===== src/rtl/button_sched_pkg.sv =====
// Shared constants and helpers for the button event scheduler.
// Imported by the tick generator and the top level.
package button_sched_pkg;

  // Channel index width; never narrower than one bit.
  function automatic int id_w(input int n);
    return (n <= 2) ? 1 : $clog2(n);
  endfunction

  localparam int   EVT_PRESS_W   = 1;
  localparam logic EVT_VALID_RST = 1'b0;
  localparam logic EVT_PRESS_RST = 1'b0;
  localparam logic LOST_RST      = 1'b0;
  localparam logic PEND_RST      = 1'b0;

endpackage


===== src/rtl/button_event_scheduler_sample_tick_gen.sv =====
// Shared sample prescaler: one-cycle tick every PRESCALE enabled cycles.
// The count freezes while en_i is low and resumes at the held phase.
module sample_tick_gen #(
  parameter int PRESCALE = 100000
) (
  input  logic clk_i,
  input  logic rst_n_i,
  input  logic en_i,
  output logic tick_o
);

  localparam int CW = (PRESCALE <= 2) ? 1 : $clog2(PRESCALE);
  localparam logic [CW-1:0] LAST = CW'(PRESCALE - 1);

  logic [CW-1:0] cnt_q;
  logic [CW-1:0] cnt_d;

  // Tick on the last count; wrap on the same edge, hold when disabled.
  always_comb begin
    tick_o = en_i && (cnt_q == LAST);
    cnt_d  = cnt_q;
    if (tick_o) begin
      cnt_d = '0;
    end else if (en_i) begin
      cnt_d = cnt_q + CW'(1);
    end
  end

  // Count register.
  always_ff @(posedge clk_i) begin
    if (!rst_n_i) begin
      cnt_q <= '0;
    end else begin
      cnt_q <= cnt_d;
    end
  end

endmodule


===== src/rtl/button_event_scheduler.sv =====
// Debounces N button inputs and streams press/release events
// through a single-slot-per-channel queue and round-robin arbiter.
module button_event_scheduler
  import button_sched_pkg::*;
#(
  parameter int   N_BUTTONS   = 8,
  parameter int   PRESCALE    = 100000,
  parameter int   FILTER_LEN  = 3,
  parameter logic RESET_VALUE = 1'b0
) (
  input  logic                       clk_i,
  input  logic                       rst_n_i,
  input  logic [N_BUTTONS-1:0]       btn_i,
  input  logic                       en_i,
  output logic [N_BUTTONS-1:0]       state_o,
  output logic                       evt_valid_o,
  input  logic                       evt_ready_i,
  output logic [id_w(N_BUTTONS)-1:0] evt_id_o,
  output logic                       evt_press_o,
  output logic                       lost_o,
  input  logic                       clr_lost_i
);

  localparam int IW = id_w(N_BUTTONS);

  logic                 tick;
  logic [N_BUTTONS-1:0] state_v;
  logic [N_BUTTONS-1:0] pend_v;
  logic [N_BUTTONS-1:0] ptype_v;
  logic [N_BUTTONS-1:0] cancel_v;
  logic [N_BUTTONS-1:0] taken_v;

  logic          valid_q, valid_d;
  logic [IW-1:0] id_q, id_d;
  logic          press_q, press_d;
  logic [IW-1:0] rr_q, rr_d;
  logic          lost_q, lost_d;
  logic          sel_found;
  logic [IW-1:0] sel;
  logic          load;

  sample_tick_gen #(
    .PRESCALE (PRESCALE)
  ) u_tick (
    .clk_i   (clk_i),
    .rst_n_i (rst_n_i),
    .en_i    (en_i),
    .tick_o  (tick)
  );

  for (genvar i = 0; i < N_BUTTONS; i++) begin : g_ch
    (* ASYNC_REG = "TRUE" *)
    logic [FILTER_LEN-1:0] chain_q;
    logic [FILTER_LEN-1:0] chain_d;
    logic state_q, state_d;
    logic pend_q, pend_d;
    logic ptype_q, ptype_d;
    logic chg;
    logic cancel;

    // Filter the sample chain and track the pending slot.
    always_comb begin
      chain_d = chain_q;
      state_d = state_q;
      pend_d  = pend_q;
      ptype_d = ptype_q;
      chg     = 1'b0;
      cancel  = 1'b0;
      if (tick) begin
        chain_d = {chain_q[FILTER_LEN-2:0], btn_i[i]};
        chg = ((&chain_d) && !state_q)
           || (~(|chain_d) && state_q);
      end
      if (taken_v[i]) begin
        pend_d = 1'b0;
      end
      if (chg) begin
        state_d = ~state_q;
        // An unreported opposite transition cancels out.
        if (pend_q && !taken_v[i]) begin
          pend_d = 1'b0;
          cancel = 1'b1;
        end else begin
          pend_d  = 1'b1;
          ptype_d = ~state_q;
        end
      end
    end

    // Per-channel registers.
    always_ff @(posedge clk_i) begin
      if (!rst_n_i) begin
        chain_q <= {FILTER_LEN{RESET_VALUE}};
        state_q <= RESET_VALUE;
        pend_q  <= PEND_RST;
        ptype_q <= 1'b0;
      end else begin
        chain_q <= chain_d;
        state_q <= state_d;
        pend_q  <= pend_d;
        ptype_q <= ptype_d;
      end
    end

    assign state_v[i]  = state_q;
    assign pend_v[i]   = pend_q;
    assign ptype_v[i]  = ptype_q;
    assign cancel_v[i] = cancel;
  end

  // Round-robin pick and output register load.
  always_comb begin
    int t;
    logic [IW-1:0] idx;
    sel_found = 1'b0;
    sel       = '0;
    taken_v   = '0;
    valid_d   = valid_q;
    id_d      = id_q;
    press_d   = press_q;
    rr_d      = rr_q;
    load      = !valid_q || evt_ready_i;
    for (int k = 0; k < N_BUTTONS; k++) begin
      t = int'(rr_q) + k;
      if (t >= N_BUTTONS) begin
        t = t - N_BUTTONS;
      end
      idx = IW'(t);
      if (!sel_found && pend_v[idx]) begin
        sel_found = 1'b1;
        sel       = idx;
      end
    end
    if (load) begin
      valid_d = sel_found;
      if (sel_found) begin
        taken_v[sel] = 1'b1;
        id_d         = sel;
        press_d      = ptype_v[sel];
        rr_d = (sel == IW'(N_BUTTONS - 1)) ? '0 : sel + IW'(1);
      end
    end
  end

  // Sticky loss flag; a new loss beats a clear.
  always_comb begin
    lost_d = lost_q;
    if (clr_lost_i) begin
      lost_d = 1'b0;
    end
    if (|cancel_v) begin
      lost_d = 1'b1;
    end
  end

  // Output and arbiter registers.
  always_ff @(posedge clk_i) begin
    if (!rst_n_i) begin
      valid_q <= EVT_VALID_RST;
      id_q    <= '0;
      press_q <= EVT_PRESS_RST;
      rr_q    <= '0;
      lost_q  <= LOST_RST;
    end else begin
      valid_q <= valid_d;
      id_q    <= id_d;
      press_q <= press_d;
      rr_q    <= rr_d;
      lost_q  <= lost_d;
    end
  end

  assign state_o     = state_v;
  assign evt_valid_o = valid_q;
  assign evt_id_o    = id_q;
  assign evt_press_o = press_q;
  assign lost_o      = lost_q;

endmodule


===== config.mk =====
export PLATFORM = asap7
export DESIGN_NAME = button_event_scheduler
export DESIGN_NICKNAME = d
export VERILOG_FILES = /design/src/rtl/button_sched_pkg.sv /design/src/rtl/button_event_scheduler_sample_tick_gen.sv /design/src/rtl/button_event_scheduler.sv
export SDC_FILE = /design/constraint.sdc
export NUM_CORES = 1
export LEC_CHECK = 0
export BUFFER_PORTS_ARGS = -buffer_cell BUFx3_ASAP7_75t_R
export CAP_MARGIN = 20
export CELL_PAD_IN_SITES_DETAIL_PLACEMENT = 0
export CELL_PAD_IN_SITES_GLOBAL_PLACEMENT = 1
export CORE_MARGIN = 0.75
export CORE_UTILIZATION = 49
export CORNER = BC
export CTS_BUF_LIST = BUFx16f_ASAP7_75t_R
export DETAILED_ROUTE_END_ITERATION = 6
export GPL_TIMING_DRIVEN = 0
export PLACE_DENSITY = 0.88
export SETUP_SLACK_MARGIN = 50.0
export SYNTH_ARGS = -nofsm -noshare
export SYNTH_HDL_FRONTEND = slang
export SYNTH_HIERARCHICAL = 1
export SYNTH_MINIMUM_KEEP_SIZE = 0
export SYNTH_SLANG_ARGS = --single-unit

===== constraint.sdc =====
# times in ps, capacitances in fF
create_clock -name clk_i -period 400 [get_ports clk_i]
set_clock_uncertainty 5 [all_clocks]
set_input_delay 40 -clock clk_i [delete_from_list [all_inputs] [get_ports clk_i]]
set_output_delay 40 -clock clk_i [all_outputs]
set_load 0.5 [all_outputs]

==> results of run 1 <==
[layout make-up]
cell class,count,area (um2),share of cell area [%]
sequential,66,19.3,24.8
inverter,73,3.22,4.15
clock buffer,9,2.89,3.72
buffer,35,3.28,4.23
tap,84,2.45,3.16
timing repair buffer,55,5.00,6.44
clock inverter,7,0.452,0.582
multi-input combinational,360,41.1,52.9
[through the flow]
stage,worst slack [ps],hold WS (ps)
after floorplan,58.4,34.1
after global placement,35.9,35.6
after detailed placement,36.0,35.3
after CTS,50.1,9.88
after global routing,48.1,9.68
final,54.4,9.97
[kinds of logic after synthesis]
logic type / share of synthesized area [%]
AOI/OAI and AO/OA: 27.4
xor gates and xnor gates: 6.43
DFF: 29.0
buffers and inverters: 9.45
and+or+nand+nor: 27.8
[power by group]
part | switching, uW | total, uW | leakage [uW] | internal, uW
sequential | 10.8 | 288 | 0.0109 | 277
clock | 118 | 328 | 0.00321 | 210
combinational | 510 | 1060 | 0.0402 | 549
total | 638 | 1670 | 0.0543 | 1040
[sequential cells by signal (all words and copies together) (netlist names)]
| name | flops |
|---|---|
| u_tick/cnt_q | 17 |
| g_ch.chain_q | 16 |
| g_ch.pend_q | 8 |
| g_ch.ptype_q | 8 |
| g_ch.state_q | 8 |
| evt_id_o | 3 |
| rr_q | 3 |
| evt_press_o | 1 |
| evt_valid_o | 1 |
| lost_o | 1 |
[worst max-delay path, delay by kind of cell, from the launching register on]
kind,cells,cell delay [ps]
AOI/OAI and AO/OA,6,150
buffers and inverters,2,44
DFF,1,52
and+or+nand+nor,3,81
[metal layers]
metal	wire length (um)	GRT usage (%)	vias to the layer above
M5	22	2.03	0
M1	-	-	2003
M3	671	18.8	283
M6	0	0	0
M7	0	0	-
M4	117	1.87	30
M2	540	22.5	2773
[what timing repair did]
action                                  in CTS  in global routing
setup buffers                                5                 22
hold endpoints to repair                     0                  0
endpoints found under the setup margin      16                 18
gates cloned                                 1                  1
gates resized for setup                     10                  5
pin swaps                                    8                 18
[Yosys cell counts, types with 6 or more instances]
cell | number | area share (%)
OR4x1 | 17 | 2.6
NOR2x1 | 12 | 1.6
AO21x1 | 18 | 2.4
OR3x1 | 17 | 2.2
AND4x1 | 22 | 3.4
BUFx2 | 23 | 2.5
AOI21x1 | 7 | 1.2
AND3x1 | 14 | 1.8
XOR2x2 | 7 | 1.7
OA211x2 | 48 | 8.4
NAND2x1 | 44 | 5.8
DFFHQNx1 | 66 | 29
NAND3x1 | 7 | 1.7
BUFx6f | 6 | 1.3
XNOR2x2 | 12 | 2.9
AO221x1 | 7 | 1.5
OAI21x1 | 7 | 1.2
OR2x2 | 8 | 1.1
INVx1 | 72 | 4.7
AND2x2 | 31 | 4.1
OA21x2 | 26 | 4.0
XNOR2x1 | 7 | 1.8
BUFx3 | 6 | 0.79
NOR3x1 | 6 | 1.4
[worst paths after layout]
path | endpoint | from | slack [ps]
max | lost_o | rr_q[1] | 54
min | u_tick/cnt_q[4] | rst_n_i | 10
max reg2reg | lost_o | rr_q[1] | 54
min reg2reg | evt_id_o[2] | evt_id_o[2] | 36
==> metrics.csv, run 1 <==
stage,metric,value,unit
status,status,finished clean,
sta,crit path time final,346,ps
logic_synthesis,Syn. warnings,33,
pwr,Power Dens Cells,21600,nW/um2
logic_synthesis,Syn Inst Count,534,
cts,H-tree depth,3,
detailed_routing,vias per cell,7.39,
worst_setup_path,crit start category,flop,
pwr,total power draw,1670,uW
floorplanning,Horiz. Die Dim,13.1,um
global_routing,first-pass GRT wire length,2.14,mm
floorplanning,Top-Level Pins,27,
logic_synthesis,sequential share of the synthesized area,29.0,%
min_path,Hold Path Class,in -> reg,
logic_synthesis,Syn Std Cell Area,66.5,um2
sta,fin crit share,86.4,%
worst_setup_path,crit path DAT,368,ps
layout,Final Util,58.9,%
layout,Fill cells,699,
logic_synthesis,Synth Area per Inst,0.124,um2
global_routing,vias in the first global route,4564,
layout,"most common cell after layout, fill and taps aside",INVx1,
detailed_routing,starting DRC count in detailed routing,111,
floorplanning,CORE AREA,132,um2
layout,Final Cell Area,77.6,um2
flow_run,number of max-cap violations,0,
logic_synthesis,post-synthesis async set-or-reset flop share,0,%
logic_synthesis,syn_nets,547,
place,DP Area,71.2,um2
cts,CTS tree,done,
floorplanning,die area,173,um2
pwr,worst-case vdd ir drop,6.26,mV
detailed_routing,routed wire length,1.35,mm
worst_setup_path,crit-path cells,"BUFx6f, BUFx4, OA211x2, OR3x1, AO221x1, OR2x2, OR3x2, OA211x2, AO21x2, OAI22x1, OA31x2",
floorplanning,Starting Density,50.5,%
worst_setup_path,critical path type,reg -> reg,
floorplanning,Rows,42,
cts,clock slew at reported path FFs,9,ps
cts,clk root buf,BUFx16f,
cts,cts bufs inserted,9,
detailed_routing,Detail Route Antenna Nets,0,
detailed_routing,via count,5089,
global_routing,largest net degree at the start of global routing,12,
pwr,Leak,0.0543,uW
cts,TritonCTS sink count,66,
place,Buffers on Ports,26,
logic_synthesis,main flop type after synthesis,DFFHQNx1,
worst_setup_path,Max stage delay on crit path,52,ps
detailed_routing,routed len/inst,1.96,um
layout,most frequent cells in the layout,"INVx1, DFFHQNx1, BUFx3",
worst_setup_path,worst r2r path cells,11,
sta,RSZ-0062 raised after global routing,yes,
worst_setup_path,slowest CP cell,DFFHQNx2,
place,Post-Place Cells,644,
worst_setup_path,CP endpoint kind,flop,
place,gpl congestion,0.585,
layout,share of layout cells above drive strength 1,43.6,%
sta,Setup-failing EPs final,0,
cts,CTS Hold Buffers Added,0,
global_routing,grt total ovfl,0,
sta,final hold vios,0,
sta,total negative slack,0,ps
global_routing,gr usage total,9.36,%
floorplanning,Die Y,13.1,um
detailed_routing,DRC viols,0,
sta,max_slew headroom,83.1,%
min_path,hold depth,2,
cts,Clock Tree Buf Depth,2,
layout,"non-filler cells, final",689,
worst_setup_path,WP data required,422,ps
layout,ANT cells,0,
cts,clock latency on the worst-skew pair,38,ps
layout,Nets,613,
sta,Slew Limit Fails,0,
sta,measured slew at the worst slew-check pin,54.0,ps
worst_setup_path,CP max FO,7,
logic_synthesis,Netlist cell types,43,
place,Post-DP HPWL,1.02,mm
detailed_routing,DRT Pass-1 Iters,4,
sta,f_max,2.89,GHz
logic_synthesis,register bit total from synthesis,66,
layout,area grow syn2layout,16.8,%
worst_setup_path,cell repeated most along the worst path,OA211x2,
(Power assumes the default switching activity.)
==> run 2, diff against run 1 <==
--- a/config.mk
+++ b/config.mk
@@ -7,15 +7,13 @@
 export LEC_CHECK = 0
 export BUFFER_PORTS_ARGS = -buffer_cell BUFx3_ASAP7_75t_R
 export CAP_MARGIN = 20
-export CELL_PAD_IN_SITES_DETAIL_PLACEMENT = 0
-export CELL_PAD_IN_SITES_GLOBAL_PLACEMENT = 1
 export CORE_MARGIN = 0.75
-export CORE_UTILIZATION = 49
+export CORE_UTILIZATION = 62
 export CORNER = BC
 export CTS_BUF_LIST = BUFx16f_ASAP7_75t_R
 export DETAILED_ROUTE_END_ITERATION = 6
 export GPL_TIMING_DRIVEN = 0
-export PLACE_DENSITY = 0.88
+export PLACE_DENSITY = 0.89
 export SETUP_SLACK_MARGIN = 50.0
 export SYNTH_ARGS = -nofsm -noshare
 export SYNTH_HDL_FRONTEND = slang
==> constraint.sdc (replaced) <==
# times in ps, capacitances in fF
create_clock -name clk_i -period 358 [get_ports clk_i]
set_clock_uncertainty 5 [all_clocks]
set_input_delay 35.8 -clock clk_i [delete_from_list [all_inputs] [get_ports clk_i]]
set_output_delay 35.8 -clock clk_i [all_outputs]
set_load 0.5 [all_outputs]
==> run 2 against run 1 <==
Clock power is 6.1% higher. Cell count is 0.15% higher. Core utilization is 15 points higher. Global-route usage is 3.3 points higher. Sequential cell count stayed put. Fmax is 0.53% lower. Largest power group unchanged. Worst hold slack worse by 3.4 ps. Critical endpoint unchanged. Routed wire length is 4.8% higher.
==> metrics.csv, run 2 (same netlist as run 1, synthesis figures left out) <==
stage,metric,value,unit,change
status,status,finished clean,,unchanged
sta,f_max,2.88,GHz,was 2.89 GHz
place,gpl congestion,0.607,,was 0.585
global_routing,vias in the first global route,4952,,was 4564
layout,"non-filler cells, final",690,,was 689
floorplanning,Die Y,11.9,um,was 13.1 um
sta,Slew Limit Fails,0,,unchanged
floorplanning,Rows,38,,was 42
detailed_routing,DRT Pass-1 Iters,6,,was 4
global_routing,grt total ovfl,0,,unchanged
detailed_routing,routed wire length,1.42,mm,was 1.35 mm
cts,cts bufs inserted,9,,unchanged
floorplanning,Top-Level Pins,27,,unchanged
sta,fin crit share,97.1,%,was 86.4%
cts,H-tree depth,3,,unchanged
sta,max_slew headroom,83.1,%,about the same
sta,Setup-failing EPs final,0,,unchanged
cts,CTS tree,done,,unchanged
min_path,Hold Path Class,in -> reg,,unchanged
worst_setup_path,WP data required,380,ps,was 422 ps
layout,max reg flops,17,,unchanged
sta,final hold vios,0,,unchanged
global_routing,first-pass GRT wire length,2.26,mm,was 2.14 mm
place,Post-DP HPWL,1.01,mm,was 1.02 mm
flow_run,number of max-cap violations,0,,unchanged
place,DP Area,71.1,um2,was 71.2 um2
worst_setup_path,CP max FO,7,,unchanged
layout,Nets,625,,was 613
worst_setup_path,CP endpoint kind,flop,,unchanged
floorplanning,Horiz. Die Dim,11.9,um,was 13.1 um
worst_setup_path,critical path type,reg -> reg,,unchanged
cts,Clock Tree Buf Depth,2,,unchanged
worst_setup_path,crit start category,flop,,unchanged
cts,TritonCTS sink count,66,,unchanged
detailed_routing,routed len/inst,2.05,um,was 1.96 um
detailed_routing,DRC viols,0,,unchanged
cts,clock slew at reported path FFs,8,ps,was 9 ps
floorplanning,CORE AREA,106,um2,was 132 um2
cts,clk root buf,BUFx16f,,unchanged
pwr,Leak,0.0554,uW,was 0.0543 uW
sta,measured slew at the worst slew-check pin,54.2,ps,was 54.0 ps
layout,FF+latch area,19.3,um2,unchanged
layout,area of the multi-input gates,41.1,um2,about the same
layout,"most common cell after layout, fill and taps aside",INVx1,,unchanged
place,Buffers on Ports,26,,unchanged
layout,most frequent cells in the layout,"INVx1, BUFx3, DFFHQNx1",,"was INVx1, DFFHQNx1, BUFx3"
cts,CTS Hold Buffers Added,0,,unchanged
sta,total negative slack,0,ps,unchanged
worst_setup_path,crit path DAT,369,ps,was 368 ps
layout,Fill cells,469,,was 699
layout,Final Cell Area,78.5,um2,was 77.6 um2
layout,Regs by FF count,"u_tick/cnt_q x17, g_ch.chain_q x16",,unchanged
layout,share of layout cells above drive strength 1,44.8,%,was 43.6%
detailed_routing,starting DRC count in detailed routing,111,,unchanged
floorplanning,die area,141,um2,was 173 um2
global_routing,largest net degree at the start of global routing,11,,was 12
pwr,total power draw,1980,uW,was 1670 uW
floorplanning,Starting Density,62.8,%,was 50.5%
layout,area grow syn2layout,18.1,%,was 16.8%
global_routing,gr usage total,12.6,%,was 9.36%
sta,RSZ-0062 raised after global routing,yes,,unchanged
cts,clock latency on the worst-skew pair,38,ps,about the same
layout,largest reg by FF count,u_tick/cnt_q,,unchanged
place,Post-Place Cells,636,,was 644
pwr,Power Dens Cells,25200,nW/um2,was 21600 nW/um2
layout,ANT cells,0,,unchanged
detailed_routing,via count,5315,,was 5089
sta,worst hold slack,6.58,ps,was 9.97 ps
sta,crit path time final,347,ps,was 346 ps
detailed_routing,Detail Route Antenna Nets,0,,unchanged
pwr,worst-case vdd ir drop,13.8,mV,was 6.26 mV
detailed_routing,vias per cell,7.70,,was 7.39
run 2: cell count changes in the layout (fill, tap and decap cells not counted), sizes merged:
cell,change
INV,-3
BUF,+12
run 2: routing by layer:
| layer | GRT usage, % | vias up | wire, um |
|---|---|---|---|
| M1 | - | 2025 | - |
| M2 | 27.7 | 2878 | 483 |
| M3 | 27.8 | 366 | 752 |
| M4 | 2.50 | 46 | 146 |
| M5 | 3.11 | 0 | 34 |
| M6 | 0 | 0 | 0 |
| M7 | 0 | - | 0 |
run 2: where the power goes:
group / total, uW / switching, uW / leakage [uW] / internal, uW
sequential: 323 / 12.7 / 0.0109 / 310
combinational: 1310 / 610 / 0.0415 / 699
clock: 348 / 118 / 0.00302 / 230
total: 1980 / 741 / 0.0554 / 1240
run 2: final timing paths:
| kind | end | startpoint | slack [ps] | cells past startpoint |
|---|---|---|---|---|
| max | lost_o | rr_q[1] | 11 | 13 |
| min | u_tick/cnt_q[4] | rst_n_i | 7 | 2 |
| max reg2reg | lost_o | rr_q[1] | 11 | 13 |
| min reg2reg | evt_id_o[2] | evt_id_o[2] | 37 | 1 |
run 2: stage by stage:
stage          util (%)  setup slack (ps)
6_report           74.2              10.5
5_1_grt            74.2              4.85
4_1_cts            73.6              13.6
3_5_place_dp       67.2              1.23
3_3_place_gp       67.2              1.86
2_1_floorplan         -              21.9
run 2: cell type report:
| type | instances | area share, % |
|---|---|---|
| Clock buffer | 9 | 3.68 |
| Clock inverter | 4 | 0.241 |
| Buffer | 35 | 4.23 |
| Timing Repair Buffer | 67 | 7.97 |
| Tap cell | 76 | 2.82 |
| Sequential cell | 66 | 24.5 |
| Inverter | 73 | 4.10 |
| Multi-Input combinational cell | 360 | 52.4 |
run 2: critical path, cell delays in order, from the launching register on:
cell and delay [ps]:
DFFHQNx2 52, BUFx6f 21, BUFx12f 14, OA21x2 16
AO32x1 21, BUFx3 16, BUFx6f 13, OR4x1 25
AO221x1 21, AO22x2 27, OA211x2 37, AO21x2 26
OAI22x1 14, OA31x2 21
run 2: repair_timing:
action	CTS	global route
resized for setup	18	3
gates cloned	3	0
pin swaps	33	18
hold endpoints to repair	0	0
setup buffers	32	6
setup endpoints to repair	23	22
==> run 3, diff against run 2 <==
--- a/config.mk
+++ b/config.mk
@@ -13,6 +13,7 @@
 export CTS_BUF_LIST = BUFx16f_ASAP7_75t_R
 export DETAILED_ROUTE_END_ITERATION = 6
 export GPL_TIMING_DRIVEN = 0
+export MAX_ROUTING_LAYER = M5
 export PLACE_DENSITY = 0.89
 export SETUP_SLACK_MARGIN = 50.0
 export SYNTH_ARGS = -nofsm -noshare
==> run 3 against run 2 <==
Count of clock-buffer cells in the layout stayed put. Highest routed layer unchanged. Sequential cell count stayed put. Critical path depth stayed put. Global-route usage grew 3.9 points. Worst hold slack improved by 0.38 ps. Routed wire length grew 0.14%. Largest cell class unchanged. Non-clock buffer count decreased by 1.
==> metrics.csv, run 3 (same netlist as run 1, synthesis figures left out) <==
stage,metric,value,unit,change
status,status,finished clean,,unchanged
floorplanning,Die Y,11.9,um,unchanged
detailed_routing,via count,5246,,was 5315
cts,clk root buf,BUFx16f,,unchanged
place,Buffers on Ports,26,,unchanged
detailed_routing,Detail Route Antenna Nets,0,,unchanged
layout,Nets,624,,was 625
sta,Setup-failing EPs final,0,,unchanged
floorplanning,Horiz. Die Dim,11.9,um,unchanged
min_path,Hold Path Class,in -> reg,,unchanged
sta,measured slew at the worst slew-check pin,55.3,ps,was 54.2 ps
cts,CTS Hold Buffers Added,0,,unchanged
layout,Fill cells,471,,was 469
layout,area grow syn2layout,17.9,%,was 18.1%
worst_setup_path,slowest CP cell,DFFHQNx2,,unchanged
sta,fin crit share,96.9,%,was 97.1%
cts,cts bufs inserted,9,,unchanged
sta,max_slew headroom,82.7,%,was 83.1%
floorplanning,Starting Density,62.8,%,unchanged
global_routing,largest net degree at the start of global routing,11,,unchanged
cts,H-tree depth,3,,unchanged
cts,CTS tree,done,,unchanged
detailed_routing,M3 WL post-DR,758,um,was 752 um
floorplanning,die area,141,um2,unchanged
sta,total negative slack,0,ps,unchanged
detailed_routing,vias per cell,7.61,,was 7.70
cts,clock slew at reported path FFs,8,ps,about the same
floorplanning,CORE AREA,106,um2,unchanged
worst_setup_path,crit start category,flop,,unchanged
layout,largest reg by FF count,u_tick/cnt_q,,unchanged
worst_setup_path,Max stage delay on crit path,52,ps,about the same
flow_run,number of max-cap violations,0,,unchanged
worst_setup_path,cell repeated most along the worst path,BUFx6f,,unchanged
global_routing,grt total ovfl,0,,unchanged
sta,f_max,2.88,GHz,about the same
layout,most frequent cells in the layout,"INVx1, BUFx3, DFFHQNx1",,unchanged
pwr,worst-case vdd ir drop,13.9,mV,was 13.8 mV
cts,TritonCTS sink count,66,,unchanged
layout,"most common cell after layout, fill and taps aside",INVx1,,unchanged
sta,final hold vios,0,,unchanged
worst_setup_path,CP max FO,7,,unchanged
global_routing,gr usage total,16.6,%,was 12.6%
sta,RSZ-0062 raised after global routing,yes,,unchanged
global_routing,first-pass GRT wire length,2.27,mm,was 2.26 mm
detailed_routing,routed wire length,1.42,mm,about the same
layout,max reg flops,17,,unchanged
worst_setup_path,crit-path cells,"BUFx6f, BUFx12f, OA21x2, AO32x1, BUFx3, BUFx6f, OR4x1, AO221x1, AO22x2, OA211x2, AO21x2, OAI22x1, OA31x2",,unchanged
floorplanning,Top-Level Pins,27,,unchanged
cts,clock latency on the worst-skew pair,37,ps,was 38 ps
layout,Regs by FF count,"u_tick/cnt_q x17, g_ch.chain_q x16",,unchanged
worst_setup_path,crit path DAT,368,ps,was 369 ps
detailed_routing,uppermost layer routed,M5,,unchanged
layout,ANT cells,0,,unchanged
worst_setup_path,critical path type,reg -> reg,,unchanged
sta,crit path time final,347,ps,about the same
sta,worst hold slack,6.96,ps,was 6.58 ps
worst_setup_path,WP data required,379,ps,was 380 ps
layout,share of layout cells above drive strength 1,44.7,%,was 44.8%
worst_setup_path,CP endpoint kind,flop,,unchanged
floorplanning,Rows,38,,unchanged
detailed_routing,routed len/inst,2.06,um,was 2.05 um
layout,area of the multi-input gates,41.1,um2,unchanged
place,Post-DP HPWL,1.01,mm,unchanged
pwr,Power Dens Cells,25200,nW/um2,about the same
detailed_routing,starting DRC count in detailed routing,104,,was 111
detailed_routing,DRT Pass-1 Iters,4,,was 6
place,gpl congestion,0.669,,was 0.607
detailed_routing,DRC viols,0,,unchanged
sta,Slew Limit Fails,0,,unchanged
global_routing,vias in the first global route,4966,,was 4952
cts,Clock Tree Buf Depth,2,,unchanged
pwr,Leak,0.0552,uW,was 0.0554 uW
detailed_routing,M2 wire length,484,um,was 483 um
detailed_routing,wire length on M4,141,um,was 146 um
layout,FF+latch area,19.3,um2,unchanged
## run 3: cell types whose count changed in the layout (fill, tap and decap cells not counted), sizes merged
cell and change:
BUF -1
## run 3: final cells by class
| cell class | instances | share of cell area (%) |
|---|---|---|
| Multi-Input combinational cell | 360 | 52.5 |
| Sequential cell | 66 | 24.6 |
| Timing Repair Buffer | 66 | 7.80 |
| Buffer | 35 | 4.24 |
| Inverter | 73 | 4.11 |
| Clock buffer | 9 | 3.68 |
| Tap cell | 76 | 2.83 |
| Clock inverter | 4 | 0.242 |
## run 3: routing by layer
metal  global-route usage (%)  vias to the layer above
M2                       27.7                     2817
M7                          -                        -
M5                       2.99                        0
M6                          -                        0
M1                          -                     2024
M4                       2.59                       50
M3                       28.0                      355
## run 3: repair_timing
action | 4_1_cts | 5_1_grt
endpoints found under the setup margin | 23 | 22
setup buffers | 32 | 5
pin swaps | 33 | 14
cloned | 3 | 0
resized for setup | 18 | 3
## run 3: metrics by stage
step                power (uW)  area, um2  setup WS [ps]  util, %  cells
floorplan                 1260       66.6           21.9        -    534
global placement          1350       71.1           1.74     67.2    636
detailed placement        1370       71.1           1.09     67.2    636
CTS                       1920       77.8           13.5     73.5    684
global route              2030       78.4           5.60     74.0    689
finish                    1980       78.4           11.0     74.0    689
## run 3: where the power goes
part           total [uW]  internal (uW)  switching (uW)
combinational        1310            696             610
sequential            323            310            12.6
clock                 348            230             118
## run 3: critical path: cells and delay by family, from the launching register on
family | cells | cell delay [ps]
AO/OA/AOI/OAI | 8 | 185
buffers and inverters | 4 | 64
flip-flops | 1 | 52
AND/OR/NAND/NOR | 1 | 25
## run 3: path summary, 6_finish.rpt
path	start	endpoint	slack [ps]	depth (start not counted)
min	rst_n_i	u_tick/cnt_q[4]	7	2
max	rr_q[1]	lost_o	11	13
min reg2reg	evt_id_o[2]	evt_id_o[2]	36	1
max reg2reg	rr_q[1]	lost_o	11	13
